`src/rtl/syscall_string_printer.sv`:
```
// Print-string syscall engine: reads a NUL-terminated string from data memory
// word by word and streams its bytes over a valid/ready character port.
module syscall_string_printer #(
    parameter int ADDR_W  = 32,
    parameter int MAX_LEN = 256,
    parameter int CNT_W   = 9
) (
    input  logic              clk,
    input  logic              rst_n,
    input  logic              start,
    input  logic [ADDR_W-1:0] string_index,
    output logic              mem_req,
    output logic [ADDR_W-1:0] mem_addr,
    input  logic [31:0]       mem_rdata,
    output logic              char_valid,
    output logic [7:0]        char_data,
    input  logic              char_ready,
    output logic              stall,
    output logic              done,
    output logic              truncated,
    output logic [CNT_W-1:0]  char_count
);

    typedef enum logic [2:0] {
        S_IDLE,
        S_FETCH,
        S_WAIT,
        S_EMIT,
        S_DONE
    } state_t;

    localparam logic [CNT_W-1:0] MAX_CNT = CNT_W'(MAX_LEN);

    state_t            state_q, state_d;
    logic [ADDR_W-1:0] addr_q, addr_d;
    logic [CNT_W-1:0]  count_q, count_d;
    logic              trunc_q, trunc_d;
    logic [31:0]       word_buf_q;
    logic [7:0]        sel_byte;
    logic [CNT_W-1:0]  count_inc;

    // Big-endian byte lane: offset 0 is the most significant byte.
    always_comb begin
        sel_byte = 8'h00;
        case (addr_q[1:0])
            2'd0: sel_byte = word_buf_q[31:24];
            2'd1: sel_byte = word_buf_q[23:16];
            2'd2: sel_byte = word_buf_q[15:8];
            2'd3: sel_byte = word_buf_q[7:0];
            default: sel_byte = 8'h00;
        endcase
    end

    assign count_inc = count_q + 1'b1;

    always_comb begin
        state_d = state_q;
        addr_d  = addr_q;
        count_d = count_q;
        trunc_d = trunc_q;
        case (state_q)
            S_IDLE: begin
                if (start) begin
                    addr_d  = string_index;
                    count_d = '0;
                    trunc_d = 1'b0;
                    state_d = S_FETCH;
                end
            end
            S_FETCH: state_d = S_WAIT;
            S_WAIT:  state_d = S_EMIT;
            S_EMIT: begin
                if (sel_byte == 8'h00) begin
                    state_d = S_DONE;
                end else if (char_ready) begin
                    count_d = count_inc;
                    addr_d  = addr_q + 1'b1;
                    if (count_inc == MAX_CNT) begin
                        trunc_d = 1'b1;
                        state_d = S_DONE;
                    end else if (addr_q[1:0] == 2'd3) begin
                        state_d = S_FETCH;
                    end
                end
            end
            S_DONE:  state_d = S_IDLE;
            default: state_d = S_IDLE;
        endcase
    end

    always_ff @(posedge clk or negedge rst_n) begin
        if (!rst_n) begin
            state_q <= S_IDLE;
            addr_q  <= '0;
            count_q <= '0;
            trunc_q <= 1'b0;
        end else begin
            state_q <= state_d;
            addr_q  <= addr_d;
            count_q <= count_d;
            trunc_q <= trunc_d;
        end
    end

    // Data-only register: char_data is gated by char_valid, so no reset needed.
    always_ff @(posedge clk) begin
        if (state_q == S_WAIT) begin
            word_buf_q <= mem_rdata;
        end
    end

    always_comb begin
        mem_req    = (state_q == S_FETCH);
        mem_addr   = mem_req ? {addr_q[ADDR_W-1:2], 2'b00} : '0;
        char_valid = (state_q == S_EMIT) && (sel_byte != 8'h00);
        char_data  = char_valid ? sel_byte : 8'h00;
        stall      = (state_q == S_FETCH) || (state_q == S_WAIT) || (state_q == S_EMIT);
        done       = (state_q == S_DONE);
        truncated  = trunc_q;
        char_count = count_q;
    end

endmodule

```
`config.mk`:
```
export PLATFORM = ihp-sg13g2
export DESIGN_NAME = syscall_string_printer
export DESIGN_NICKNAME = d
export VERILOG_FILES = /design/src/rtl/syscall_string_printer.sv
export SDC_FILE = /design/constraint.sdc
export NUM_CORES = 1
export LEC_CHECK = 0
export ABC_AREA = 1
export BUFFER_PORTS_ARGS = -buffer_cell sg13g2_buf_2
export CORE_UTILIZATION = 59
export CTS_BUF_LIST = sg13g2_buf_8
export DETAILED_ROUTE_END_ITERATION = 16
export HOLD_SLACK_MARGIN = 0.08
export PLACE_DENSITY = 0.9
export SETUP_SLACK_MARGIN = 0.05
export SKIP_CTS_REPAIR_TIMING = 1
export SYNTH_ARGS = -nofsm -noshare
export SYNTH_HDL_FRONTEND = slang
export SYNTH_SLANG_ARGS = --single-unit
```
`constraint.sdc`:
```
create_clock -name clk -period 7.4 [get_ports clk]
set_input_delay 1.11 -clock clk [delete_from_list [all_inputs] [get_ports clk]]
set_output_delay 1.11 -clock clk [all_outputs]
set_load 0.02 [all_outputs]
```
[Yosys cells after proc, flatten, opt, wreduce, memory -nomap -nowiden]
Cells that the tools add are included.
Word-level totals
  output and inout port bits: 54
  logic and storage cells: 54
  bits of input ports: 68
  register bits: 77
Operators by class
  reduce and logical (&&, ||, !) cells: 11
  mux-type cells: 22
  add/sub/neg operators: 2
  equality and inequality tests: 14
Operators with widths (number)
  32-bit two-way mux: 4
  32-bit one-hot mux with 2 select lines: 1
  32-bit by 1-bit adder with 32-bit output (second input constant): 1
  8-bit one-hot mux with 4 select lines: 1
  9-bit two-way mux: 3
  9-bit one-hot mux with 2 select lines: 1
  3-bit two-way mux: 5
  3-bit one-hot mux with 4 select lines: 1
  9-bit by 1-bit adder with 9-bit output (second input constant): 1
  9-bit == test (second input constant): 1
  8-bit logical NOT: 1
  8-bit two-way mux: 1
  2-bit inequality test (second input constant): 4
  8-bit nonzero test: 1
  3-bit by 2-bit == test with 1-bit output (second input constant): 2
  5-bit AND reduction: 1
  2-bit == test (second input constant): 2
  1-bit two-way mux: 4
  4-bit inequality test (second input constant): 1
  4-bit AND reduction: 1
  3-bit by 1-bit == test with 1-bit output (second input constant): 1
  3-bit == test (second input constant): 1
  3-bit logical NOT: 1
  3-bit inequality test (second input constant): 1
  7 further kinds: 8

[Depth between registers and ports, before layout]
Gate-level depths: netlist of run 1.
  depth in word-level cells: 6
  depth in mapped cells: 19

[Worst setup path before layout of run 1]
OpenSTA, ideal clock, no wires.
  path type: reg2reg
  from: reg addr_q[1]
  to: reg addr_q[29]
  buffers on the path: 1
  data arrival time: 2215 ps
  data required time: 7272 ps
  slack: 5056 ps
  cell stages (with the launch flop): 15
  cell sequence: dfrbpq_1 buf_8 nand2_2 nor3_2 nand4_1 nor3_2 nand4_1 nor3_2 nand4_1 nor3_2 nand4_1 nor3_2 nand3_1 xnor2_1 o21ai_1
Between the ends
  word-level cells in the longest chain between the ends: 5
  elaborated cells between the ends (all ways): 12
  classes of those cells: add/sub: 1; eq/ne: 4; mux: 4; reduce/logical: 3
Ends and longest elaborated chain
  from (decl): line 35  | logic [ADDR_W-1:0] addr_q, addr_d;
  from (signal assigned): line 99  | addr_q <= addr_d;
  branches (longest 5 deep; another with 32-bit by 1-bit adder with 32-bit output)
Several ways; the timed one is not identified. The select of a mux whose other input is x is not followed.
A chain may end at the register's enable or synchronous reset.

[Worst setup path after layout of run 1]
  from: reg addr_q[0]
  to: out char_valid
Between the ends
  word-level cells in the longest chain between the ends: 4
  elaborated cells between the ends (all ways): 7
  classes of those cells: eq/ne: 3; mux: 1; reduce/logical: 3
Ends and longest elaborated chain
  2-bit == test, or another cell as far along: line 45  | case (addr_q[1:0])
  8-bit one-hot mux with 4 select lines (*): line 45
  8-bit nonzero test (*): line 115  | char_valid = (state_q == S_EMIT) && (sel_byte != 8'h00);
  1-bit logical AND (*): line 115
  to (decl): line 15  | output logic char_valid,
Every way passes the cells marked *; elsewhere a longest branch is shown, timed or not.

==> results of run 1 <==
worst reg2reg max path, stage by stage (launching register included):
cell      delay, ps
dfrbpq_1        230
nand2_2         110
nor3_2          170
nand4_1         290
nor3_2          170
nand4_1         240
nor3_2          160
nand4_1         270
nor3_2          200
nand4_1         280
nor3_2          230
nand2_1         130
xnor2_1         120
o21ai_1          80
per-stage QoR:
step | instance area (um^2) | instances | total power, mW | hold slack, ps
finish | 9050 | 630 | 1.87 | 297
CTS | 9050 | 630 | 1.87 | 298
global route | 9050 | 630 | 1.97 | 306
global placement | 8640 | 610 | 1.54 | 286
detailed placement | 8640 | 610 | 1.59 | 294
floorplan | 7490 | 480 | 1.35 | 279
kinds of logic after synthesis:
| logic type | after synthesis | share of synthesized area [%] |
|---|---|---|
| buf+inv | 66 | 5.70 |
| compound gates | 78 | 10.9 |
| simple gates | 181 | 20.8 |
| xor+xnor | 12 | 2.40 |
| mux | 32 | 8.00 |
| flops | 77 | 52.0 |
| other cells | 2 | 0.200 |
path summary, 6_finish.rpt:
check / cells after the start / slack [ps] / to / from
worst max-delay path: 12 / 4570 / char_valid / addr_q[0]$_DFFE_PN0P_
worst min-delay path: 2 / 300 / truncated$_DFFE_PN0P_ / truncated$_DFFE_PN0P_
worst max register to register: 13 / 4600 / addr_q[28]$_DFFE_PN0P_ / addr_q[0]$_DFFE_PN0P_
worst min register to register: 2 / 300 / truncated$_DFFE_PN0P_ / truncated$_DFFE_PN0P_
max in group asynchronous: 3 / 5760 / addr_q[4]$_DFFE_PN0P_ / rst_n
min in group asynchronous: 1 / 1080 / addr_q[16]$_DFFE_PN0P_ / rst_n
power by group through the flow:
stage / combinational (mW) / clock (mW) / sequential [mW]
2_1_floorplan: 0.452 / 0 / 0.899
3_3_place_gp: 0.630 / 0 / 0.914
3_5_place_dp: 0.661 / 0 / 0.925
4_1_cts: 0.669 / 0.277 / 0.921
5_1_grt: 0.742 / 0.294 / 0.937
6_report: 0.673 / 0.275 / 0.922
Yosys cell counts (all sizes together):
cell | count | area share (%)
nor2 | 62 | 6.2
nand2b | 3 | 0.37
or2 | 2 | 0.25
nor2b | 11 | 1.4
a221oi | 3 | 0.60
and2 | 6 | 0.75
buf | 21 | 2.3
tielo | 1 | 0.10
tiehi | 1 | 0.10
a21oi | 11 | 1.4
nand3 | 20 | 2.5
xnor2 | 12 | 2.4
a22oi | 37 | 5.5
nor3 | 19 | 2.9
o21ai | 26 | 3.2
inv | 45 | 3.4
dfrbpq | 77 | 52
and3 | 2 | 0.35
a21o | 1 | 0.17
nand3b | 2 | 0.35
mux2 | 32 | 8.0
nand2 | 47 | 4.7
nand4 | 7 | 1.0
routing by layer:
metal   share of wire [%]  vias up  wire, um
Metal2                 52     1679      8620
Metal4                5.1        0       852
Metal1                  -     1913         -
Metal5                  0        -         0
Metal3                 43      148      7140
registers in the layout (all words and copies together), names as in the netlist:
name        cells
truncated       1
char_count      9
state_q         3
word_buf_q     32
addr_q         32
final cells by class:
class                      count  area [um^2]  share of cell area, %
clock inverter                 3         16.3                  0.180
inverter                      45          245                   2.71
clock buffer                  17          401                   4.43
multi-input combinational    303         3060                   33.8
tie                           34          247                   2.73
timing repair buffer         151         1310                   14.5
sequential                    77         3770                   41.7
==> metrics, run 1 <==
Fill cells=just over 500; combinational fraction of design power=~36%; clk root buf=buf_8; CTS tree=built; H-tree Lvls=4; internal power=between 1 and 1.5 mW; CTS clk-pin slew, worst paths=roughly 30 ps; WL final=~17000 um; failing checks=fanout limit; post-route ant nets=0; DRC=0; Num CTS Buffers=17; crit path kind=flip-flop to output port; die width=about 150 um; clock latency on the worst-skew pair=~220 ps; Fin Setup TNS=0 ps; Hold Vio Cnt, Final=0; Psw=roughly 0.60 mW; ant diodes=0; LEAKAGE=between 200 and 250 nW; Nets=697; Worst path max stage delay=around 230 ps; Sw Ratio=31.9%; CP Cell Sequence=inv_1, nand2_1, inv_1, buf_1, a22oi_1, nand2_1, inv_1, nand4_1, or2_1, nand2_1, inv_1, buf_2; Ys Warns=1; RSZ-0062 raised after global routing=false; Clock power frac=14.7%; f_max=about 350 MHz; drt via density=~5.9; Syn Area/Cell=~16 um^2; most frequent cells in the layout=buf_2, dfrbpq_1, nor2_1, inv_1, nand2_1; worst slew pin tran=367 ps; DRT iter0 DRCs=between 400 and 500; worst path bufs/invs=6; area grow syn2layout=24.7%; Seq/Total Area, Yosys=approximately half; total gr overflow=0; num ports=between 100 and 150; fin. max-slew vios=0; maximum vdd drop=around 0.0028 V; most common cell after layout, fill and taps aside=buf_2; Starting Density=approximately 62%; max-fanout violation count=1; FF+latch count, synth=77; Cell Rows=28; Hold WC Path Type=flip-flop to flip-flop; number of port buffers=~120; Pre-Repair DR Iteration Count=5; slowest CP cell=dfrbpq_1; Period minus WS final=between 2000 and 3000 ps; share of cells above drive strength 1=between 20% and 30%; Core Area=about 12000 um^2; peak fanout along the critical path=7; sequential share of power=49.3%; Maximum Capacitance Violations=0; final setup fails=0; Slew headroom=85.4%; CP dominant cell by count=inv_1; vias in the first global route=3897; Top delay family on crit path=buffers and inverters; Tot GR Track Use=10.9%; Setup Skew=5.26 ps; GPL Wtd Cong=around 0.54; type of origin of the critical path=flip-flop; initial antenna violation count=0; # clock sinks=77; data required time of the worst path=between 6000 and 7000 ps; post-route worst setup slack=4570 ps; tap cells=0; status=finished with violations; Syn Std Cell Area=7260 um^2; grt Metal4 use=less than 1%; first-pass GRT wire length=around 26000 um; Synth Instances=around 450; Clock Path Buffers=2; WP data arrival=between 1500 and 2000 ps; die area=roughly 21000 um^2; Die Y-Extent=between 100 and 150 um; Metal3 Track Usage GR=between 15 and 20%; Netlist cell types=26; PwrDens=between 200 and 250 nW/um^2; Layout Utilization=between 70% and 80%; crit path capture type=output port; period utilization=a little under two fifths; GRT Metal2 Usage=between 20 and 30%; grt peak-use layer=Metal2; largest net degree at the start of global routing=17; Via Count=between 3000 and 4000; wire length per cell=around 26 um; Detail Placement HPWL=13300 um; Setup Slack @ Placement=4710 ps
Power figures use the tool's default switching activity.
==> inputs of run 2 (changes only) <==
--- a/config.mk
+++ b/config.mk
@@ -7,11 +7,11 @@
 export LEC_CHECK = 0
 export ABC_AREA = 1
 export BUFFER_PORTS_ARGS = -buffer_cell sg13g2_buf_2
-export CORE_UTILIZATION = 59
+export CORE_UTILIZATION = 49
 export CTS_BUF_LIST = sg13g2_buf_8
 export DETAILED_ROUTE_END_ITERATION = 16
 export HOLD_SLACK_MARGIN = 0.08
-export PLACE_DENSITY = 0.9
+export PLACE_DENSITY = 0.79
 export SETUP_SLACK_MARGIN = 0.05
 export SKIP_CTS_REPAIR_TIMING = 1
 export SYNTH_ARGS = -nofsm -noshare
==> constraint.sdc (replaced) <==
create_clock -name clk -period 2.3 [get_ports clk]
set_input_delay 0.345 -clock clk [delete_from_list [all_inputs] [get_ports clk]]
set_output_delay 0.345 -clock clk [all_outputs]
set_load 0.02 [all_outputs]
==> metrics, run 2 (synthesized netlist as in run 1, its figures left out) <==
status=finished with violations; failing checks=fanout limit; Core Area=between 10000 and 15000 um^2; Sw Ratio=approximately a third; Tot GR Track Use=around 9.0%; num ports=122; Nets=about 720; Via Count=roughly 3700; Hold Vio Cnt, Final=0; clock latency on the worst-skew pair=~230 ps; # clock sinks=77; period utilization=98.3%; most frequent cells in the layout=buf_2, dfrbpq_1, nor2_1, buf_1, inv_1; Tot Pwr=6.06 mW; final non-filler cell total=654; Cell Rows=31; CTS tree=built; grt Metal4 use=0.371%; CTS clk-pin slew, worst paths=about 30 ps; DRT iter0 DRCs=191; worst slew pin tran=257 ps; fin. max-slew vios=0; Period minus WS final=between 2000 and 2500 ps; combinational fraction of design power=a little over a third; initial antenna violation count=0; design area=roughly 9300 um^2; Setup Slack @ Placement=-55.1 ps; wire length per cell=25.1 um; WL final=~16000 um; first-pass GRT wire length=about 25000 um; Hold Slack=slightly below 300 ps; vias in the first global route=about 3800; data required time of the worst path=around 2400 ps; total gr overflow=0; GPL Wtd Cong=0.542; crit path capture type=flip-flop; tap cells=0; clk root buf=buf_8; Num CTS Buffers=17; Clock power frac=roughly 15%; Inst Count DP=618; post-route ant nets=0; area grow syn2layout=28.3%; DRC=0; Psw=1.91 mW; H-tree Lvls=4; die area=roughly 25000 um^2; Slew headroom=89.8%; f_max=442 MHz; Maximum Capacitance Violations=0; grt peak-use layer=Metal2; drt via density=between 5 and 6; GRT Metal2 Usage=around 22%; crit path kind=flip-flop to flip-flop; die width=157 um; Starting Density=approximately 51%; internal power=4.15 mW; Detail Placement HPWL=between 10000 and 15000 um; Metal3 Track Usage GR=14.3%; placed instance area=a little under 9000 um^2; ant diodes=0; Die Y-Extent=between 150 and 200 um; PwrDens=between 600 and 700 nW/um^2; Setup Skew=3.19 ps; type of origin of the critical path=flip-flop; Hold WC Path Type=flip-flop to flip-flop; max-fanout violation count=1; Clock Path Buffers=2; peak fanout along the critical path=6; share of cells above drive strength 1=around 26%; most common cell after layout, fill and taps aside=buf_2; post-route worst setup slack=between 30 and 40 ps; Pre-Repair DR Iteration Count=4; WP data arrival=around 2400 ps; number of port buffers=about 120; largest net degree at the start of global routing=17; LEAKAGE=~370 nW; Reg2Reg Setup Slack=40 ps; RSZ-0062 raised after global routing=true; maximum vdd drop=approximately 0.014 V; final setup fails=0; sequential share of power=between 40% and 50%
[run 2: worst paths after layout]
| check | from | endpoint | cells past startpoint |
|---|---|---|---|
| setup / recovery | addr_q[0]$_DFFE_PN0P_ | addr_q[31]$_DFFE_PN0P_ | 15 |
| hold / removal | truncated$_DFFE_PN0P_ | truncated$_DFFE_PN0P_ | 2 |
| setup reg to reg | addr_q[0]$_DFFE_PN0P_ | addr_q[31]$_DFFE_PN0P_ | 15 |
| hold reg to reg | truncated$_DFFE_PN0P_ | truncated$_DFFE_PN0P_ | 2 |
| max in group asynchronous | rst_n | addr_q[8]$_DFFE_PN0P_ | 3 |
| min in group asynchronous | rst_n | addr_q[20]$_DFFE_PN0P_ | 1 |
[run 2: metrics by stage]
stage	util [%]	TNS, ps
floorplan	-	-85.4
global placement	61.1	0
detailed placement	61.1	-312
CTS	64.0	-476
global route	65.4	-602
finish	65.4	0
[run 2: metal layers]
layer / vias to the layer above / routed length (um)
Metal5: - / 0
Metal4: 0 / 552
Metal3: 107 / 7270
Metal2: 1673 / 8580
Metal1: 1960 / -
[run 2: layout make-up]
| type | count | area [um^2] |
|---|---|---|
| tie cells | 34 | 247 |
| fillers | 731 | 4920 |
| multi-input cells | 303 | 3090 |
| clock inverters | 3 | 16.3 |
| flip-flops and latches | 77 | 3780 |
| clock buffers | 17 | 401 |
| repair buffers | 175 | 1530 |
| inverters | 45 | 252 |
[run 2: worst max-delay path, stage by stage, from the launching register on]
cell and delay (ps):
dfrbpq_2 200, nand2_2 80, nor3_2 100, nand4_1 160
nor3_2 150, nand4_1 180, nor3_2 160, nand4_1 190
nor3_2 150, nand4_1 200, nor3_2 150, buf_8 110
nand3_1 100, nand2_1 60, nand3_1 90, nand3_1 50
[run 2: power by group through the flow]
stage               logic [mW]  clock network, mW  registers, mW
floorplan                 1.45                  0           2.89
global placement          2.06                  0           2.95
detailed placement        2.11                  0           2.97
CTS                       2.12              0.908           2.96
global route              2.43              0.967           3.02
finish                    2.20              0.896           2.96
==> inputs of run 3 (changes only) <==
--- a/config.mk
+++ b/config.mk
@@ -5,13 +5,12 @@
 export SDC_FILE = /design/constraint.sdc
 export NUM_CORES = 1
 export LEC_CHECK = 0
-export ABC_AREA = 1
 export BUFFER_PORTS_ARGS = -buffer_cell sg13g2_buf_2
-export CORE_UTILIZATION = 49
+export CORE_UTILIZATION = 51
 export CTS_BUF_LIST = sg13g2_buf_8
 export DETAILED_ROUTE_END_ITERATION = 16
 export HOLD_SLACK_MARGIN = 0.08
-export PLACE_DENSITY = 0.79
+export PLACE_DENSITY = 0.8
 export SETUP_SLACK_MARGIN = 0.05
 export SKIP_CTS_REPAIR_TIMING = 1
 export SYNTH_ARGS = -nofsm -noshare
==> metrics, run 3 <==
H-tree Lvls=4; Hold Slack=~290 ps; initial antenna violation count=0; Worst Reg-to-Reg Cells=8; crit path capture type=flip-flop; max-fanout violation count=1; Slew headroom=around 74%; commonest cells in the netlist=dfrbpq_1, nand3_1, and2_1; RSZ-0062 raised after global routing=false; Top delay family on crit path=buffers and inverters; clk root buf=buf_8; failing checks=fanout limit; WP data arrival=roughly 2000 ps; area grow syn2layout=15.9%; GPL Wtd Cong=between 0.5 and 0.6; Die Y-Extent=around 170 um; final setup fails=0; period utilization=between 80 and 90%; Fill cells=between 800 and 900; WL final=~18000 um; Detail Placement HPWL=14700 um; Num CTS Buffers=17; CP Cell Sequence=buf_2, mux4_1, nor4_2, a21o_1, buf_1, buf_1, o21ai_1, a21oi_1; type of origin of the critical path=flip-flop; die width=about 170 um; Core Area=around 17000 um^2; crit path kind=flip-flop to flip-flop; Synth Instances=about 500; Reg2Reg Capture Point=char_count[2]$_DFFE_PN0P_; Clock Path Buffers=2; num ports=122; Fin Setup TNS=0 ps; Hold WC Path Type=flip-flop to flip-flop; Setup Slack @ Placement=about 360 ps; multi-input logic area=4100 um^2; largest area contributor in the netlist=dfrbpq_1; Hold Vio Cnt, Final=0; Inst Count DP=approximately 660; wire length per cell=26.9 um; DRC=0; Syn Std Cell Area=8700 um^2; Worst Hold End=truncated$_DFFE_PN0P_; CTS clk-pin slew, worst paths=around 30 ps; tap cells=0; Syn Area/Cell=16.9 um^2; status=finished with violations; worst slew pin tran=between 600 and 700 ps; ant diodes=0; FF+latch count, synth=77; peak fanout along the critical path=8; Nets=around 750; Top FF cell, synth=dfrbpq_1; Setup Skew=3.83 ps; die area=approximately 27000 um^2; maximum vdd drop=0.0122 V; Period minus WS final=1940 ps; Tot GR Track Use=a little under a tenth; clock latency on the worst-skew pair=around 220 ps; Starting Density=a little over half; drt via density=between 6 and 7; total gr overflow=0; Critical R2R Launch=addr_q[1]$_DFFE_PN0P_; Seq/Total Area, Yosys=a little over two fifths; post-route ant nets=0; most frequent cells in the layout=buf_2, dfrbpq_1, nand3_1, buf_1, and2_1; hold_sp=truncated$_DFFE_PN0P_; top-count cell post-synth=dfrbpq_1; most common cell after layout, fill and taps aside=buf_2; CTS tree=built; design area=10100 um^2; final non-filler cell total=between 600 and 700; number of port buffers=around 120; Via Count=approximately 4300; Storage cell area=between 3000 and 4000 um^2; data required time of the worst path=around 2400 ps; Ys Warns=1; f_max=516 MHz; Netlist cell types=37; vias in the first global route=4341; post-route worst setup slack=roughly 360 ps; slowest CP cell=mux4_1; hold depth=2; synth top area cells=dfrbpq_1, mux2_1, nand3_1; share of cells above drive strength 1=between 20 and 25%; fin. max-slew vios=0; worst path bufs/invs=3; LEAKAGE=roughly 470 nW; Tot Pwr=roughly 6 mW; Yosys top cell area share=between 40 and 50%; DRT iter0 DRCs=roughly 260; Pre-Repair DR Iteration Count=4; first-pass GRT wire length=around 28000 um; # clock sinks=77; PwrDens=about 590 nW/um^2; placed instance area=around 9700 um^2; largest net degree at the start of global routing=17; Cell Rows=34; CP dominant cell by count=buf_1; Maximum Capacitance Violations=0; Reg2Reg Setup Slack=between 300 and 400 ps; Worst path max stage delay=about 310 ps; Layout Utilization=60.3%
==> run 3: cell count changes after synthesis, moves of 14 or more <==
cell     before  now
a22oi_1      37   15
and2_1        6   39
inv_1        45   18
nand2_1      46   32
nand3_1      20   65
nand4_1       7   28
nor2_1       62   22
==> run 3: worst reg2reg max path, stage by stage, from the launching register on <==
cell and delay (ps):
dfrbpq_1 230, buf_2 230, mux4_1 310, nor4_2 200, a21o_1 260, buf_1 190, buf_1 200, o21ai_1 110
a21oi_1 80
==> run 3: metal layers <==
metal / wire (um) / global-route usage [%] / up-vias / part of all wire [%]
Metal1: - / - / 2195 / -
Metal3: 8160 / 14.2 / 176 / 45
Metal2: 9090 / 23.3 / 1932 / 50
Metal5: 11 / 0 / - / 0.060
Metal4: 965 / 0.202 / 2 / 5.3
==> run 3: final cells by class <==
cell class / count / area share [%]
clock buffers: 17 / 3.98
inverters: 18 / 0.972
tie cells: 34 / 2.45
multi-input cells: 361 / 40.7
flip-flops and latches: 77 / 37.4
clock inverters: 3 / 0.162
repair buffers: 169 / 14.4
==> run 3: report_power, final <==
part	internal [mW]	switching, mW
sequential	2.65	0.407
combinational	0.966	0.996
clock	0.541	0.348
==> run 3: cell families (layout without fill, tap and decap cells) <==
| family | Yosys count | after routing | synth area share [%] |
|---|---|---|---|
| flops | 77 | 77 | 43.4 |
| buf+inv | 74 | 207 | 9.32 |
| other cells | 2 | 34 | 0.167 |
| xor+xnor | 1 | 1 | 0.167 |
| simple gates | 262 | 262 | 29.6 |
| compound gates | 53 | 53 | 6.11 |
| mux | 45 | 45 | 11.2 |
==> run 3: worst max path at each step <==
stage / start / end / slack [ps] / cells after the start
finish: addr_q[1]$_DFFE_PN0P_ / char_count[2]$_DFFE_PN0P_ / 360 / 8
global route: addr_q[1]$_DFFE_PN0P_ / addr_q[24]$_DFFE_PN0P_ / 150 / 8
CTS: addr_q[1]$_DFFE_PN0P_ / char_count[2]$_DFFE_PN0P_ / 350 / 8
detailed placement: addr_q[1]$_DFFE_PN0P_ / char_count[5]$_DFFE_PN0P_ / 360 / 8
global placement: addr_q[1]$_DFFE_PN0P_ / char_count[5]$_DFFE_PN0P_ / 420 / 8
floorplan: addr_q[1]$_DFFE_PN0P_ / char_count[8]$_DFFE_PN0P_ / 910 / 9
